`config.mk`:
```
export PLATFORM = ihp-sg13g2
export DESIGN_NAME = t2mi_frame_scheduler
export DESIGN_NICKNAME = d
export VERILOG_FILES = /design/src/rtl/t2mi_pkg.sv /design/src/rtl/t2mi_frame_counter.sv /design/src/rtl/t2mi_frame_scheduler.sv
export SDC_FILE = /design/constraint.sdc
export NUM_CORES = 1
export LEC_CHECK = 0
export BUFFER_PORTS_ARGS = -buffer_cell sg13g2_buf_2
export CORE_ASPECT_RATIO = 1.1
export CORE_MARGIN = 20
export CORE_UTILIZATION = 50
export CTS_BUF_LIST = sg13g2_buf_4 sg13g2_buf_8
export CTS_CLUSTER_SIZE = 7
export DETAILED_ROUTE_END_ITERATION = 10
export GPL_ROUTABILITY_DRIVEN = 0
export MAX_ROUTING_LAYER = Metal4
export PLACE_DENSITY = 0.72
export SLEW_MARGIN = 20
export SYNTH_ARGS = -nofsm -noshare
export SYNTH_HDL_FRONTEND = slang
export SYNTH_HIERARCHICAL = 1
export SYNTH_SLANG_ARGS = --single-unit
export TNS_END_PERCENT = 50
```
`constraint.sdc`:
```
create_clock -name CLK -period 3.05 [get_ports CLK]
set_clock_uncertainty 0.2 [all_clocks]
set_input_delay 0.305 -clock CLK [delete_from_list [all_inputs] [get_ports CLK]]
set_output_delay 0.305 -clock CLK [all_outputs]
set_load 0.02 [all_outputs]
```
`src/rtl/t2mi_pkg.sv`:
```
// t2mi_pkg
// Shared definitions for the T2-MI frame scheduler:
//   - packet-type codes placed in the T2-MI packet header
//   - scheduler FSM state encoding
//   - configuration validity check used at START and at superframe wrap
// Build option: T2MI_TIMESTAMP_EN adds the timestamp-grant state.
package t2mi_pkg;

    localparam logic [7:0] PKT_BB        = 8'h00;
    localparam logic [7:0] PKT_L1_CUR    = 8'h10;
    localparam logic [7:0] PKT_TIMESTAMP = 8'h20;

    typedef enum logic [2:0] {
        ST_IDLE      = 3'd0,
`ifdef T2MI_TIMESTAMP_EN
        ST_TSP       = 3'd1,
`endif
        ST_L1        = 3'd2,
        ST_BB_WAIT   = 3'd3,
        ST_BB_GNT    = 3'd4,
        ST_FRAME_END = 3'd5
    } sched_state_t;

    // A configuration is usable only with at least one BB frame per T2 frame,
    // at least one T2 frame per superframe, and a block count within bounds.
    function automatic logic cfg_valid(
        input logic [9:0]  blocks,
        input logic [7:0]  frames,
        input logic [31:0] max_blocks
    );
        return (blocks != 10'd0) && (frames != 8'd0) &&
               ({22'd0, blocks} <= max_blocks);
    endfunction

endpackage

```
`src/rtl/t2mi_frame_counter.sv`:
```
// t2mi_frame_counter
// Frame and superframe index counters for the T2-MI packet headers.
// Ports:
//   clk, rst        byte clock, synchronous active-high reset
//   advance         one-cycle strobe: the current T2 frame has ended
//   num_frames      latched T2 frames per superframe (non-zero while running)
//   frame_idx       registered T2 frame index within the superframe
//   sf_idx          registered superframe index, wraps at 2^SF_IDX_W
//   wrap            combinational strobe: this advance closes the superframe,
//                   used by the scheduler to re-latch its configuration
module t2mi_frame_counter #(
    parameter int SF_IDX_W = 4
) (
    input  logic                clk,
    input  logic                rst,
    input  logic                advance,
    input  logic [7:0]          num_frames,
    output logic [7:0]          frame_idx,
    output logic [SF_IDX_W-1:0] sf_idx,
    output logic                wrap
);

    logic [7:0]          frame_idx_r;
    logic [SF_IDX_W-1:0] sf_idx_r;

    // Superframe closes when the last frame of the latched count ends.
    always_comb begin
        if (advance && (frame_idx_r == (num_frames - 8'd1))) begin
            wrap = 1'b1;
        end else begin
            wrap = 1'b0;
        end
    end

    // Index registers: step the frame index, roll into the superframe index.
    always_ff @(posedge clk) begin
        if (rst) begin
            frame_idx_r <= 8'd0;
            sf_idx_r    <= '0;
        end else if (advance) begin
            if (wrap) begin
                frame_idx_r <= 8'd0;
                sf_idx_r    <= sf_idx_r + SF_IDX_W'(1);
            end else begin
                frame_idx_r <= frame_idx_r + 8'd1;
            end
        end
    end

    assign frame_idx = frame_idx_r;
    assign sf_idx    = sf_idx_r;

endmodule

```
`src/rtl/t2mi_frame_scheduler.sv`:
```
// t2mi_frame_scheduler
// Grants the shared T2-MI packet-assembly path once per T2 frame, in order:
// timestamp (optional), L1-current, then plp_num_blocks BB frames.
// Build option: T2MI_TIMESTAMP_EN. When undefined there is no timestamp
// grant, TSP_GNT is tied low, TSP_DONE is ignored and frames start at L1.
// Ports:
//   CLK, RST                  byte clock, synchronous active-high reset
//   START                     pulse: TS sync acquired, begin scheduling
//   plp_num_blocks            BB frames per T2 frame (latched)
//   num_t2_frames             T2 frames per superframe (latched)
//   BB_READY                  BB generator holds a complete BB frame
//   BB_DONE/L1_DONE/TSP_DONE  granted generator finished its packet
//   BB_GNT/L1_GNT/TSP_GNT     grants, at most one high
//   PKT_TYPE                  type code of the granted packet
//   FRAME_IDX, SF_IDX         header frame / superframe indices
//   FRAME_PULSE               one-cycle pulse at each frame end
//   BUSY                      scheduler not idle
//   CFG_ERR                   sticky invalid-configuration flag
module t2mi_frame_scheduler
    import t2mi_pkg::*;
#(
    parameter int MAX_BLOCKS = 1023,
    parameter int SF_IDX_W   = 4
) (
    input  logic                CLK,
    input  logic                RST,
    input  logic                START,
    input  logic [9:0]          plp_num_blocks,
    input  logic [7:0]          num_t2_frames,
    input  logic                BB_READY,
    input  logic                BB_DONE,
    input  logic                L1_DONE,
    input  logic                TSP_DONE,
    output logic                BB_GNT,
    output logic                L1_GNT,
    output logic                TSP_GNT,
    output logic [7:0]          PKT_TYPE,
    output logic [7:0]          FRAME_IDX,
    output logic [SF_IDX_W-1:0] SF_IDX,
    output logic                FRAME_PULSE,
    output logic                BUSY,
    output logic                CFG_ERR
);

    sched_state_t state_r;
    logic [9:0]   blk_cnt_r;
    logic [9:0]   num_blocks_r;
    logic [7:0]   num_frames_r;
    logic         bb_gnt_r;
    logic         l1_gnt_r;
    logic [7:0]   pkt_type_r;
    logic         frame_pulse_r;
    logic         busy_r;
    logic         cfg_err_r;
    logic         last_blk_s;
    logic         advance_s;
    logic         wrap_s;
`ifdef T2MI_TIMESTAMP_EN
    logic         tsp_gnt_r;
`else
    logic         tsp_done_unused_s;
`endif

    // Frame ends on the BB_DONE of the last BB frame of the latched count.
    always_comb begin
        last_blk_s = (blk_cnt_r == (num_blocks_r - 10'd1));
        if ((state_r == ST_BB_GNT) && BB_DONE) begin
            advance_s = last_blk_s;
        end else begin
            advance_s = 1'b0;
        end
    end

    t2mi_frame_counter #(
        .SF_IDX_W   (SF_IDX_W)
    ) u_frame_counter (
        .clk        (CLK),
        .rst        (RST),
        .advance    (advance_s),
        .num_frames (num_frames_r),
        .frame_idx  (FRAME_IDX),
        .sf_idx     (SF_IDX),
        .wrap       (wrap_s)
    );

    // Scheduler FSM with registered grants, packet type and status flags.
    // Grants only ever rise on an edge where every grant is already low,
    // which guarantees the idle cycle between consecutive grants.
    always_ff @(posedge CLK) begin
        if (RST) begin
            state_r       <= ST_IDLE;
            blk_cnt_r     <= 10'd0;
            num_blocks_r  <= 10'd0;
            num_frames_r  <= 8'd0;
            bb_gnt_r      <= 1'b0;
            l1_gnt_r      <= 1'b0;
`ifdef T2MI_TIMESTAMP_EN
            tsp_gnt_r     <= 1'b0;
`endif
            pkt_type_r    <= PKT_BB;
            frame_pulse_r <= 1'b0;
            busy_r        <= 1'b0;
            cfg_err_r     <= 1'b0;
        end else begin
            frame_pulse_r <= 1'b0;
            // Superframe boundary: pick up whatever config is presented now.
            if (wrap_s) begin
                num_blocks_r <= plp_num_blocks;
                num_frames_r <= num_t2_frames;
            end
            case (state_r)
                ST_IDLE: begin
                    if (START && !cfg_err_r) begin
                        num_blocks_r <= plp_num_blocks;
                        num_frames_r <= num_t2_frames;
                        if (cfg_valid(plp_num_blocks, num_t2_frames, 32'(MAX_BLOCKS))) begin
                            busy_r <= 1'b1;
`ifdef T2MI_TIMESTAMP_EN
                            state_r    <= ST_TSP;
                            tsp_gnt_r  <= 1'b1;
                            pkt_type_r <= PKT_TIMESTAMP;
`else
                            state_r    <= ST_L1;
                            l1_gnt_r   <= 1'b1;
                            pkt_type_r <= PKT_L1_CUR;
`endif
                        end else begin
                            cfg_err_r <= 1'b1;
                        end
                    end
                end
`ifdef T2MI_TIMESTAMP_EN
                ST_TSP: begin
                    if (TSP_DONE) begin
                        tsp_gnt_r <= 1'b0;
                        state_r   <= ST_L1;
                    end
                end
`endif
                ST_L1: begin
                    // Entered with the grant low after a timestamp packet;
                    // the first cycle here is the inter-grant gap.
                    if (!l1_gnt_r) begin
                        l1_gnt_r   <= 1'b1;
                        pkt_type_r <= PKT_L1_CUR;
                    end else if (L1_DONE) begin
                        l1_gnt_r <= 1'b0;
                        state_r  <= ST_BB_WAIT;
                    end
                end
                ST_BB_WAIT: begin
                    if (BB_READY) begin
                        bb_gnt_r   <= 1'b1;
                        pkt_type_r <= PKT_BB;
                        state_r    <= ST_BB_GNT;
                    end
                end
                ST_BB_GNT: begin
                    if (BB_DONE) begin
                        bb_gnt_r <= 1'b0;
                        if (last_blk_s) begin
                            blk_cnt_r     <= 10'd0;
                            frame_pulse_r <= 1'b1;
                            state_r       <= ST_FRAME_END;
                        end else begin
                            blk_cnt_r <= blk_cnt_r + 10'd1;
                            state_r   <= ST_BB_WAIT;
                        end
                    end
                end
                ST_FRAME_END: begin
                    // Config may have been re-latched on the edge that got us here.
                    if (!cfg_valid(num_blocks_r, num_frames_r, 32'(MAX_BLOCKS))) begin
                        cfg_err_r <= 1'b1;
                        busy_r    <= 1'b0;
                        state_r   <= ST_IDLE;
                    end else begin
`ifdef T2MI_TIMESTAMP_EN
                        state_r    <= ST_TSP;
                        tsp_gnt_r  <= 1'b1;
                        pkt_type_r <= PKT_TIMESTAMP;
`else
                        state_r    <= ST_L1;
                        l1_gnt_r   <= 1'b1;
                        pkt_type_r <= PKT_L1_CUR;
`endif
                    end
                end
                default: begin
                    state_r  <= ST_IDLE;
                    bb_gnt_r <= 1'b0;
                    l1_gnt_r <= 1'b0;
                    busy_r   <= 1'b0;
                end
            endcase
        end
    end

`ifdef T2MI_TIMESTAMP_EN
    assign TSP_GNT = tsp_gnt_r;
`else
    assign TSP_GNT           = 1'b0;
    assign tsp_done_unused_s = TSP_DONE;
`endif
    assign BB_GNT      = bb_gnt_r;
    assign L1_GNT      = l1_gnt_r;
    assign PKT_TYPE    = pkt_type_r;
    assign FRAME_PULSE = frame_pulse_r;
    assign BUSY        = busy_r;
    assign CFG_ERR     = cfg_err_r;

endmodule

```
# Word level (Yosys, flattened, before mapping)
# Index checks and enable logic that the tools add are counted.
# W data, S select, Z words.
# classes
n_addsub,5
n_eq_ne,16
muxes,41
bitwise_logic,5
n_reduce_logical,25
# ops
op,count
$mux W8,9
$mux W10,4
$pmux W8 S4,1
$mux W3,7
$ne A2 B2 Y1 const B,10
$reduce_bool A10 Y1,2
$reduce_bool A8 Y1,2
$pmux W3 S5,1
$mux W1,14
$reduce_and A4 Y1,3
$reduce_and A6 Y1,2
$add A10 B1 Y10 const B,1
$eq A10 B10 Y1,1
$sub A10 B1 Y10 const B,1
$reduce_or A3 Y1,3
$add A8 B1 Y8 const B,1
$eq A8 B8 Y1,1
$sub A8 B1 Y8 const B,1
$eq A3 B2 Y1 const B,2
$eq A3 B3 Y1 const B,2
$pmux W1 S3,2
$logic_and A1 B1 Y1,5
$not A1 Y1,5
$add A4 B1 Y4 const B,1
other kinds (10),11
# totals
reg_bits,56
in_bits,25
elab_cells,104

# Longest topological paths before layout
# Gate-level depths: netlist of the first run.
# depth
depth_word,8
depth_mapped,14

# Cells and area by module
# Netlist of the first run, hierarchy kept.
# modules_own_cells
module,n_inst,cells_per_inst,area_per_inst_um2,seq_area_each_um2
t2mi_frame_scheduler,1,278,4027.9,1812.6
t2mi_frame_counter,1,93,1458.8,587.9

# Worst setup path before layout of the first run
# OpenSTA, ideal clock, no wires.
# synth_timing
path_kind,register -> register
start,register num_blocks_r[2]
end,register num_blocks_r[0]
setup_time_ns,0.126
t_arrival_ns,2.135
required_ns,2.724
setup_slack_ns,0.589
path_stages_with_launch,15
n_path_buf,3
period_less_slack_ns,2.461
path_cell_list,dfrbpq_1 > nor4_2 > nand3_1 > mux2_2 > nand3b_1 > nor3_2 > and2_1 > nand3b_1 > buf_4 > nor2_1 > a21o_1 > buf_1 > buf_1 > nand2_1 > a21oi_1
# synth_between
elab_chain_cells,8
# synth_lines
element,line_no,source
from (decl),t2mi_frame_scheduler.sv:47,logic [9:0] num_blocks_r;
from (signal assigned),t2mi_frame_scheduler.sv:108,num_blocks_r <= plp_num_blocks;
from (signal assigned),t2mi_frame_scheduler.sv:114,num_blocks_r <= plp_num_blocks;
$sub A10 B1 Y10 (*),t2mi_frame_scheduler.sv:66,last_blk_s = (blk_cnt_r == (num_blocks_r - 10'd1));
$eq A10 B10 Y1 (*),t2mi_frame_scheduler.sv:66,
$mux W1 (*),t2mi_frame_scheduler.sv:67,if ((state_r == ST_BB_GNT) && BB_DONE) begin
named net advance_s,t2mi_frame_scheduler.sv:56,logic advance_s;
$logic_and A1 B1 Y1 (*),t2mi_frame_counter.sv:28,if (advance && (frame_idx_r == (num_frames - 8'd1))) begin
$mux W1 (*),t2mi_frame_counter.sv:28,
named net wrap_s,t2mi_frame_scheduler.sv:57,logic wrap_s;
$mux W10 (*),t2mi_frame_scheduler.sv:107,if (wrap_s) begin
$mux W10,t2mi_frame_scheduler.sv:113,if (START && !cfg_err_r) begin
$mux W10 (*),t2mi_frame_scheduler.sv:111,case (state_r)
# Mark *: on every way through the listed nets, which the timed path passes. The rest lies on a longest branch.
# A chain may end at the register's enable or synchronous reset.

# Worst setup path after layout of the first run
# layout_timing
start,register num_blocks_r[2]
end,register num_frames_r[4]
# layout_between
elab_chain_cells,8
# layout_lines
element,line_no,source
$sub A10 B1 Y10 (*),t2mi_frame_scheduler.sv:66,
$eq A10 B10 Y1 (*),t2mi_frame_scheduler.sv:66,
$mux W1 (*),t2mi_frame_scheduler.sv:67,
named net advance_s,t2mi_frame_scheduler.sv:56,
$logic_and A1 B1 Y1 (*),t2mi_frame_counter.sv:28,
$mux W1 (*),t2mi_frame_counter.sv:28,
named net wrap_s,t2mi_frame_scheduler.sv:57,
$mux W8 (*),t2mi_frame_scheduler.sv:107,
$mux W8,t2mi_frame_scheduler.sv:113,
$mux W8 (*),t2mi_frame_scheduler.sv:111,
to (signal assigned),t2mi_frame_scheduler.sv:109,num_frames_r <= num_t2_frames;
to (signal assigned),t2mi_frame_scheduler.sv:115,num_frames_r <= num_t2_frames;
to (decl),t2mi_frame_scheduler.sv:48,logic [7:0] num_frames_r;
# Marked as above.

==> run summary, run 1 <==
Post-route fraction of the period consumed by the critical path - 85.6%
Pin count of the biggest net entering global routing - 9
Vias in the first global route - 2623
Post-CTS setup buffers - 0
Top cells by count, synth - 54 x nand2_1, 49 x dfrbpq_1, 34 x a21oi_1
Post-Syn Instances - 371
Inserted Clock Buffers - 9
Setup repair after global routing missed its margin - false
Predominant post-synthesis flop cell - dfrbpq_1
Register clock-pin slew on the reported worst setup and hold paths - 0.05 ns
Fraction of the yosys area taken by sequential cells - 43.8%
Power density cells - 206 nW/um^2
Post-synthesis register bit count - 49
Worst-skew pair later-pin latency - 0.24 ns
Starting DRT DRC Count - 102
Area of the mapped netlist - 5490 um^2
Horiz. Die Dim - 140 um
Post-CTS Hold Fix Bufs - 0
Unique masters post-synth - 36
Final wirelength - 9680 um
DRC - 0
Total number of vias - 2597
Number of cells in the finished layout apart from fillers - 475
Total Nets Final - 495
# H-tree levels - 3
Sinks on Clock Net - 49
Most used standard cell by instance count after synthesis - nand2_1
FF+latch area - 2400 um^2
Number of top-level design ports - 51
Number of fill cells - 616
Relative max-transition margin - 81.8%
Min-Delay Path Class - input pin to flop
Setup ws final - 0.440 ns
Initial cell density of the core - 52.2%
Leakage power - 0.277 uW
Maximum clock path buffer count - 2
Total die area - 21000 um^2
Placed cells - 459
Count of warnings emitted by yosys - 4
Element type at the critical path start - flop
PostCTS Resize Cnt - 0
Worst setup slack after placement - 0.453 ns
Total Routing Usage GR - 9.22%
Global-route wire length before repair - 15700 um
Remaining antenna violation count - 0
Synthesized area per cell - 14.8 um^2
Pins over their fanout limit - 0
Core Area - 10500 um^2
Number of antenna violations at the first check in global routing - 0
Pins over their slew limit - 0
Total global routing overflow - 0
CP arrival - 2.52 ns
Die height - 150 um
Multi-input logic area - 2790 um^2
Vias per cell - 5.47
Required time of the critical path - 2.96 ns
Max Cap Violations - 0
Cell taking the most area after synthesis - dfrbpq_1
Kind of capture point of the worst setup path - flop
Syn-to-layout area delta - 15.7%
Post-detailed-placement half-perimeter wirelength - 7770 um
Maximum fanout encountered on the critical timing path - 8
Number of diodes - 0
Actual transition at the worst max-transition pin - 0.455 ns
Fmax - 383 MHz
Status - finished clean
Most area-consuming cells after synthesis - dfrbpq_1 44%, nand2_1 7.1%, a21oi_1 5.6%, nor2_1 4.2%, xor2_1 3.7%
Clock root cell - buf_4
TritonCTS clock tree - done
Setup total negative slack - 0 ns
Number of detailed-route iterations in the first pass - 4
Area fraction of the dominant cell type after synthesis - 43.8%
Time the final worst path needs with I/O delays and setup - 2.61 ns
Maximum vdd ir drop - 2700 uV
DR WL/cell - 20.4 um
Ratio of cells with drive above 1 in the final layout - 12.4%
Buffers added on ports - 41
Number of instances on the worst hold path - 2
Number of placement rows - 28
Type of the worst setup path - flop to flop
Hold violation total from the final report - 0
Number of well taps - 0
Setup Viol. Count Final - 0
Length in cells of the worst reg-to-reg path - 12
[worst paths after layout]
check / from / endpoint / slack (ns)
hold reg to reg: PKT_TYPE[4] / PKT_TYPE[4] / 0.10
setup / recovery: num_blocks_r[2] / num_frames_r[4] / 0.44
setup reg to reg: num_blocks_r[2] / num_frames_r[4] / 0.44
hold / removal: RST / u_frame_counter/sf_idx[1] / 0.03
[worst max-delay path, cell delays in order, from the launching register on]
cell and delay [ns]:
dfrbpq_1 0.23, nor4_2 0.29, nand3_1 0.15, mux2_2 0.18
nand3b_1 0.18, nor3_2 0.15, and2_1 0.11, nand3b_1 0.25
nor2_1 0.19, a21o_1 0.19, buf_1 0.18, nand2_1 0.09
a21oi_1 0.08
[layer usage]
layer   routed length, um  global-route usage, %
Metal2               5780                   18.5
Metal3               3760                   9.14
Metal4                140                      0
Metal5                  0                      -
[through the flow]
stage / power (uW) / cell area (um^2) / utilization [%] / hold WS, ns
floorplan: 1020 / 5880 / - / 0.0908
global placement: 1050 / 6180 / 58.7 / 0.0779
detailed placement: 1060 / 6180 / 58.7 / 0.0868
CTS: 1320 / 6350 / 60.4 / 0.0128
global route: 1360 / 6350 / 60.4 / 0.00544
finish: 1310 / 6350 / 60.4 / 0.0253
[where the power goes]
| part | internal, uW | switching, uW | total [uW] |
|---|---|---|---|
| Combinational | 61.0 | 81.3 | 142 |
| Sequential | 889 | 13.4 | 902 |
| Clock | 116 | 148 | 263 |
[flip-flops by register name (all words and copies together), names as in the netlist, 3 cells and up]
register / flops
blk_cnt_r: 10
num_blocks_r: 10
u_frame_counter/sf_idx: 4
u_frame_counter/frame_idx: 8
state_r: 3
num_frames_r: 8
[final cells by class]
class                           instances  share of cell area (%)
Clock buffer                            9                    2.06
Clock inverter                          7                   0.600
Inverter                               17                    1.46
Multi-Input combinational cell        280                    44.0
Sequential cell                        49                    37.8
Tie cell                               57                    6.52
Timing Repair Buffer                   56                    7.58
[logic make-up after synthesis]
group	after synthesis	share of synthesized area, %
AOI/OAI and AO/OA	62	11.4
xor gates and xnor gates	26	6.88
buffers and inverters	39	4.99
DFF	49	43.8
muxes	9	3.04
other	3	0.397
and+or+nand+nor	183	29.5
[placed cells by master (no fill, tap or decap), types with 7 or more instances in the layout]
cell,instances
nor2_1,32
nor4_1,8
tiehi,49
dfrbpq_1,49
a221oi_1,8
nor3_1,18
nand2_1,54
nor2b_1,15
nand3_1,12
o21ai_1,13
buf_2,41
inv_1,24
a21oi_1,34
and2_1,9
xor2_1,14
mux2_1,7
nand2b_1,7
buf_4,9
buf_1,15
xnor2_1,12
tielo,8
No activity file was read; power rests on OpenSTA's default activity.
==> inputs of run 2 (changes only) <==
Settings changed: GPL_ROUTABILITY_DRIVEN 0 to default, PLACE_DENSITY 0.72 to 0.84.
==> run 2 against run 1 <==
  * Global-route usage grew 0.16 points
  * Combinational power is essentially flat
  * Critical path depth is the same
  * Hold slack gained 0.0069 ns
  * Clock power is essentially flat
  * Power is essentially flat
  * Largest cell class unchanged
  * Sequential share of layout area is essentially flat
  * Maximum frequency grew 2.8%
  * Design area grew 0.11%
  * First-iteration DRC count grew 22%
  * Die area is the same
  * Via count grew 2.5%
==> run summary, run 2 (synthesis results as in run 1) <==
Status - finished clean
Horiz. Die Dim - 140 um
Setup repair after global routing missed its margin - false
Starting DRT DRC Count - 124
Most common cell after layout, fill and taps aside - nand2_1
Top Registers - blk_cnt_r: 10 flops, num_blocks_r: 10 flops
Total global routing overflow - 0
Utilization after layout - 60.4%
Hold_sp - RST
Number of well taps - 0
Number of instances on the worst hold path - 2
Total number of vias - 2662
Maximum vdd ir drop - 3280 uV
Worst-skew pair later-pin latency - 0.23 ns
Post-CTS Hold Fix Bufs - 0
Min-Delay Path Class - input pin to flop
Number of fill cells - 564
Relative max-transition margin - 84.6%
Length in cells of the worst reg-to-reg path - 12
Slowest-stage cell, CP - nor4_2
Global-route wire length before repair - 16000 um
Ratio of cells with drive above 1 in the final layout - 12.4%
Max Cap Violations - 0
Number of antenna violations at the first check in global routing - 0
Remaining antenna violation count - 0
PostCTS Resize Cnt - 0
Type of the worst setup path - flop to flop
Maximum fanout encountered on the critical timing path - 7
Total die area - 21000 um^2
Launch point of the critical path - num_blocks_r[2]
Maximum clock path buffer count - 2
Leakage power - 0.284 uW
Multi-input logic area - 2790 um^2
Hold violation total from the final report - 0
Beginning of the worst register-to-register path - num_blocks_r[2]
Post-detailed-placement half-perimeter wirelength - 8040 um
Post-route fraction of the period consumed by the critical path - 83.3%
Power density cells - 206 nW/um^2
Die height - 150 um
Time the final worst path needs with I/O delays and setup - 2.54 ns
Fmax - 394 MHz
Inserted Clock Buffers - 9
Vias in the first global route - 2725
Final wirelength - 9910 um
Core Area - 10500 um^2
CP arrival - 2.45 ns
Setup total negative slack - 0 ns
Weighted congestion at the end of routability-driven global placement - 0.656
Crit-path cells - nor4_2 -> nand3_1 -> mux2_2 -> nand3b_1 -> nor3_2 -> buf_1 -> nand4_1 -> nor2_1 -> nand3_1 -> or2_1 -> xor2_1 -> nor2_1
Syn-to-layout area delta - 15.8%
FF+latch area - 2400 um^2
Clock root cell - buf_4
DR WL/cell - 20.8 um
# H-tree levels - 3
Number of diodes - 0
Pins over their slew limit - 0
TritonCTS clock tree - done
Register clock-pin slew on the reported worst setup and hold paths - 0.05 ns
Initial cell density of the core - 52.2%
DRC - 0
Element type at the critical path start - flop
Post-CTS setup buffers - 0
Buffers added on ports - 41
Commonest non-fill, non-tap cells in the layout - 54 x nand2_1, 49 x dfrbpq_1, 49 x tiehi, 41 x buf_2, 34 x a21oi_1
Maximum cell stage delay along the critical path - 0.31 ns
Sinks on Clock Net - 49
Number of detailed-route iterations in the first pass - 4
Number of top-level design ports - 51
Kind of capture point of the worst setup path - flop
Number of placement rows - 28
Pin count of the biggest net entering global routing - 9
Setup Viol. Count Final - 0
Actual transition at the worst max-transition pin - 0.387 ns
Total Routing Usage GR - 9.38%
Vias per cell - 5.59
Pins over their fanout limit - 0
Required time of the critical path - 2.96 ns
Total Nets Final - 496
==> run 2: cell types whose count changed in the layout (fill, tap and decap cells not counted), sizes merged <==
| cell | before | now |
|---|---|---|
| buf | 65 | 66 |
==> run 2: power breakdown <==
group,internal [uW],switching (uW)
clock,116,147
combinational,61.0,81.9
sequential,889,13.8
total,1070,243
==> run 2: area by class of cell <==
cell class / count / area share [%]
multi-input cells: 280 / 43.9
flip-flops and latches: 49 / 37.8
repair buffers: 57 / 7.68
tie cells: 57 / 6.51
clock buffers: 9 / 2.06
inverters: 17 / 1.46
clock inverters: 7 / 0.600
==> run 2: path summary, 6_finish.rpt <==
path	to	slack, ns
max	u_frame_counter/frame_idx[7]	0.51
min	u_frame_counter/sf_idx[1]	0.03
max reg2reg	u_frame_counter/frame_idx[7]	0.51
min reg2reg	PKT_TYPE[4]	0.10
==> run 2: critical path, delay by kind of cell, from the launching register on <==
kind	cells	cell delay (ns)
XOR/XNOR	1	0.10
buffers and inverters	1	0.19
flip-flops	1	0.23
multiplexers	1	0.18
AND/OR/NAND/NOR	9	1.52
==> run 2: metal layers <==
layer | track usage (%) | part of all wire (%) | wire length, um | up-vias
Metal1 | - | - | - | 1442
Metal4 | 0 | 4.0 | 399 | 0
Metal5 | - | 0 | 0 | -
Metal3 | 9.37 | 40 | 3940 | 58
Metal2 | 18.8 | 56 | 5570 | 1162
==> run 2: through the flow <==
stage	setup WS [ns]	cell area [um^2]	hold slack [ns]	power [uW]	instances
after floorplan	0.589	5880	0.0908	1020	425
after CTS	0.507	6350	0.0183	1320	476
final	0.511	6350	0.0322	1310	476
after detailed placement	0.527	6190	0.0893	1060	460
after global placement	0.630	6190	0.0799	1050	460
after global routing	0.274	6350	0.0175	1360	476
==> inputs of run 3 (changes only) <==
Clock period 3.05 ns to 2.57 ns, I/O delays scaled along.
==> run 3 against run 2 <==
  * Maximum frequency increased by 6.3%
  * Die area unchanged
  * Register-to-register slack worse by 0.33 ns
  * Wire length is 3.5% higher
==> run summary, run 3 (synthesis results as in run 1) <==
Status - finished clean
Top Registers - blk_cnt_r: 10 flops, num_blocks_r: 10 flops
DRC - 0
Number of detailed-route iterations in the first pass - 4
Register clock-pin slew on the reported worst setup and hold paths - 0.05 ns
Maximum cell stage delay along the critical path - 0.27 ns
DR WL/cell - 21.2 um
Total Routing Usage GR - 9.34%
Relative max-transition margin - 83.7%
Vias in the first global route - 2684
Total buffers and inverters traversed by the critical path - 1
Max Cap Violations - 0
Element type at the critical path start - flop
TritonCTS clock tree - done
Hold_sp - num_t2_frames[1]
Final wirelength - 10300 um
Weighted congestion at the end of routability-driven global placement - 0.656
Fmax - 419 MHz
Ratio of cells with drive above 1 in the final layout - 12.8%
Horiz. Die Dim - 140 um
Setup repair after global routing missed its margin - false
Buffers added on ports - 41
Post-route fraction of the period consumed by the critical path - 92.9%
Maximum clock path buffer count - 2
Total global routing overflow - 0
Initial cell density of the core - 52.2%
Clock root cell - buf_4
Maximum fanout encountered on the critical timing path - 6
Power density cells - 242 nW/um^2
Setup Viol. Count Final - 0
Sinks on Clock Net - 49
CP arrival - 2.30 ns
Total Nets Final - 503
Leakage power - 0.284 uW
Setup total negative slack - 0 ns
Worst setup slack after placement - 0.173 ns
Time the final worst path needs with I/O delays and setup - 2.39 ns
Crit-path cells - nor4_2 -> xor2_1 -> a221oi_1 -> nand3b_1 -> nor3_2 -> buf_2 -> nand4_1 -> nor2_1 -> nand3_1 -> or2_1 -> xor2_1 -> nor2_1
Remaining antenna violation count - 0
Post-detailed-placement half-perimeter wirelength - 7940 um
Slowest-stage cell, CP - nor4_2
Number of top-level design ports - 51
Number of fill cells - 551
Most common cell after layout, fill and taps aside - nand2_1
Beginning of the worst register-to-register path - num_blocks_r[1]
Pins over their fanout limit - 0
Power consumption - 1560 uW
Pins over their slew limit - 0
Number of antenna violations at the first check in global routing - 0
Hold violation total from the final report - 0
Kind of capture point of the worst setup path - flop
Core Area - 10500 um^2
Setup ws final - 0.182 ns
Global-route wire length before repair - 16000 um
Worst-skew pair later-pin latency - 0.23 ns
Crit path max-delay family - simple AND/OR/NAND/NOR gates
Commonest non-fill, non-tap cells in the layout - 54 x nand2_1, 49 x dfrbpq_1, 49 x tiehi, 43 x buf_2, 34 x a21oi_1
Min-Delay Path Class - input pin to flop
Pin count of the biggest net entering global routing - 9
Maximum vdd ir drop - 2010 uV
Actual transition at the worst max-transition pin - 0.409 ns
Total die area - 21000 um^2
Syn-to-layout area delta - 17.7%
Total number of vias - 2781
Die height - 150 um
Vias per cell - 5.76
Utilization after layout - 61.4%
Type of the worst setup path - flop to flop
Starting DRT DRC Count - 225
Required time of the critical path - 2.48 ns
Number of diodes - 0
Inserted Clock Buffers - 9
Launch point of the critical path - num_blocks_r[1]
Number of placement rows - 28
Number of well taps - 0
# H-tree levels - 3
## run 3: cell types whose count changed in the layout (fill, tap and decap cells not counted), sizes merged
cell	previous run	this run
dlygate4sd3	0	5
buf	66	68
## run 3: final timing paths
kind              slack (ns)  cells after the start                      endpoint
setup / recovery        0.18                     12  u_frame_counter/frame_idx[7]
hold / removal          0.01                      3               num_frames_r[1]
setup reg to reg        0.18                     12  u_frame_counter/frame_idx[7]
hold reg to reg         0.10                      2                   PKT_TYPE[4]
## run 3: repair_timing
action                                  CTS  global route
setup buffers                             0             2
endpoints found under the hold margin     3             3
hold buffers                              2             3
endpoints found under the setup margin    0            14
gates resized for setup                   0             1
## run 3: metal layers
layer | routed length [um] | GRT usage, % | vias to the layer above | part of all wire [%]
Metal1 | - | - | 1463 | -
Metal2 | 5850 | 19.0 | 1233 | 57
Metal3 | 3950 | 9.07 | 85 | 38
Metal4 | 459 | 0 | 0 | 4.5
Metal5 | 0 | - | - | 0
## run 3: cell type report
class / count / area, um^2 / share of cell area (%)
Clock buffer: 9 / 131 / 2.02
Clock inverter: 7 / 38.1 / 0.590
Tie cell: 57 / 414 / 6.41
Multi-Input combinational cell: 280 / 2790 / 43.3
Inverter: 17 / 92.5 / 1.43
Sequential cell: 49 / 2400 / 37.2
Timing Repair Buffer: 64 / 588 / 9.11
## run 3: worst reg2reg max path: stages (launching register included)
cell and delay (ns):
dfrbpq_1 0.22, nor4_2 0.27, xor2_1 0.19, a221oi_1 0.11, nand3b_1 0.21, nor3_2 0.15, buf_2 0.15, nand4_1 0.17
nor2_1 0.16, nand3_1 0.14, or2_1 0.13, xor2_1 0.10, nor2_1 0.05
## run 3: per-stage QoR
stage / instances / instance area [um^2] / hold slack [ns]
floorplan: 425 / 5880 / 0.0908
global placement: 460 / 6190 / 0.0801
detailed placement: 460 / 6190 / 0.0868
CTS: 478 / 6390 / 0.000553
global route: 483 / 6460 / 0.00293
finish: 483 / 6460 / 0.0110
## run 3: report_power, final
part	total [uW]	switching [uW]	internal (uW)
logic	181	103	78.4
clock network	311	174	137
registers	1070	15.8	1050
total	1560	292	1270
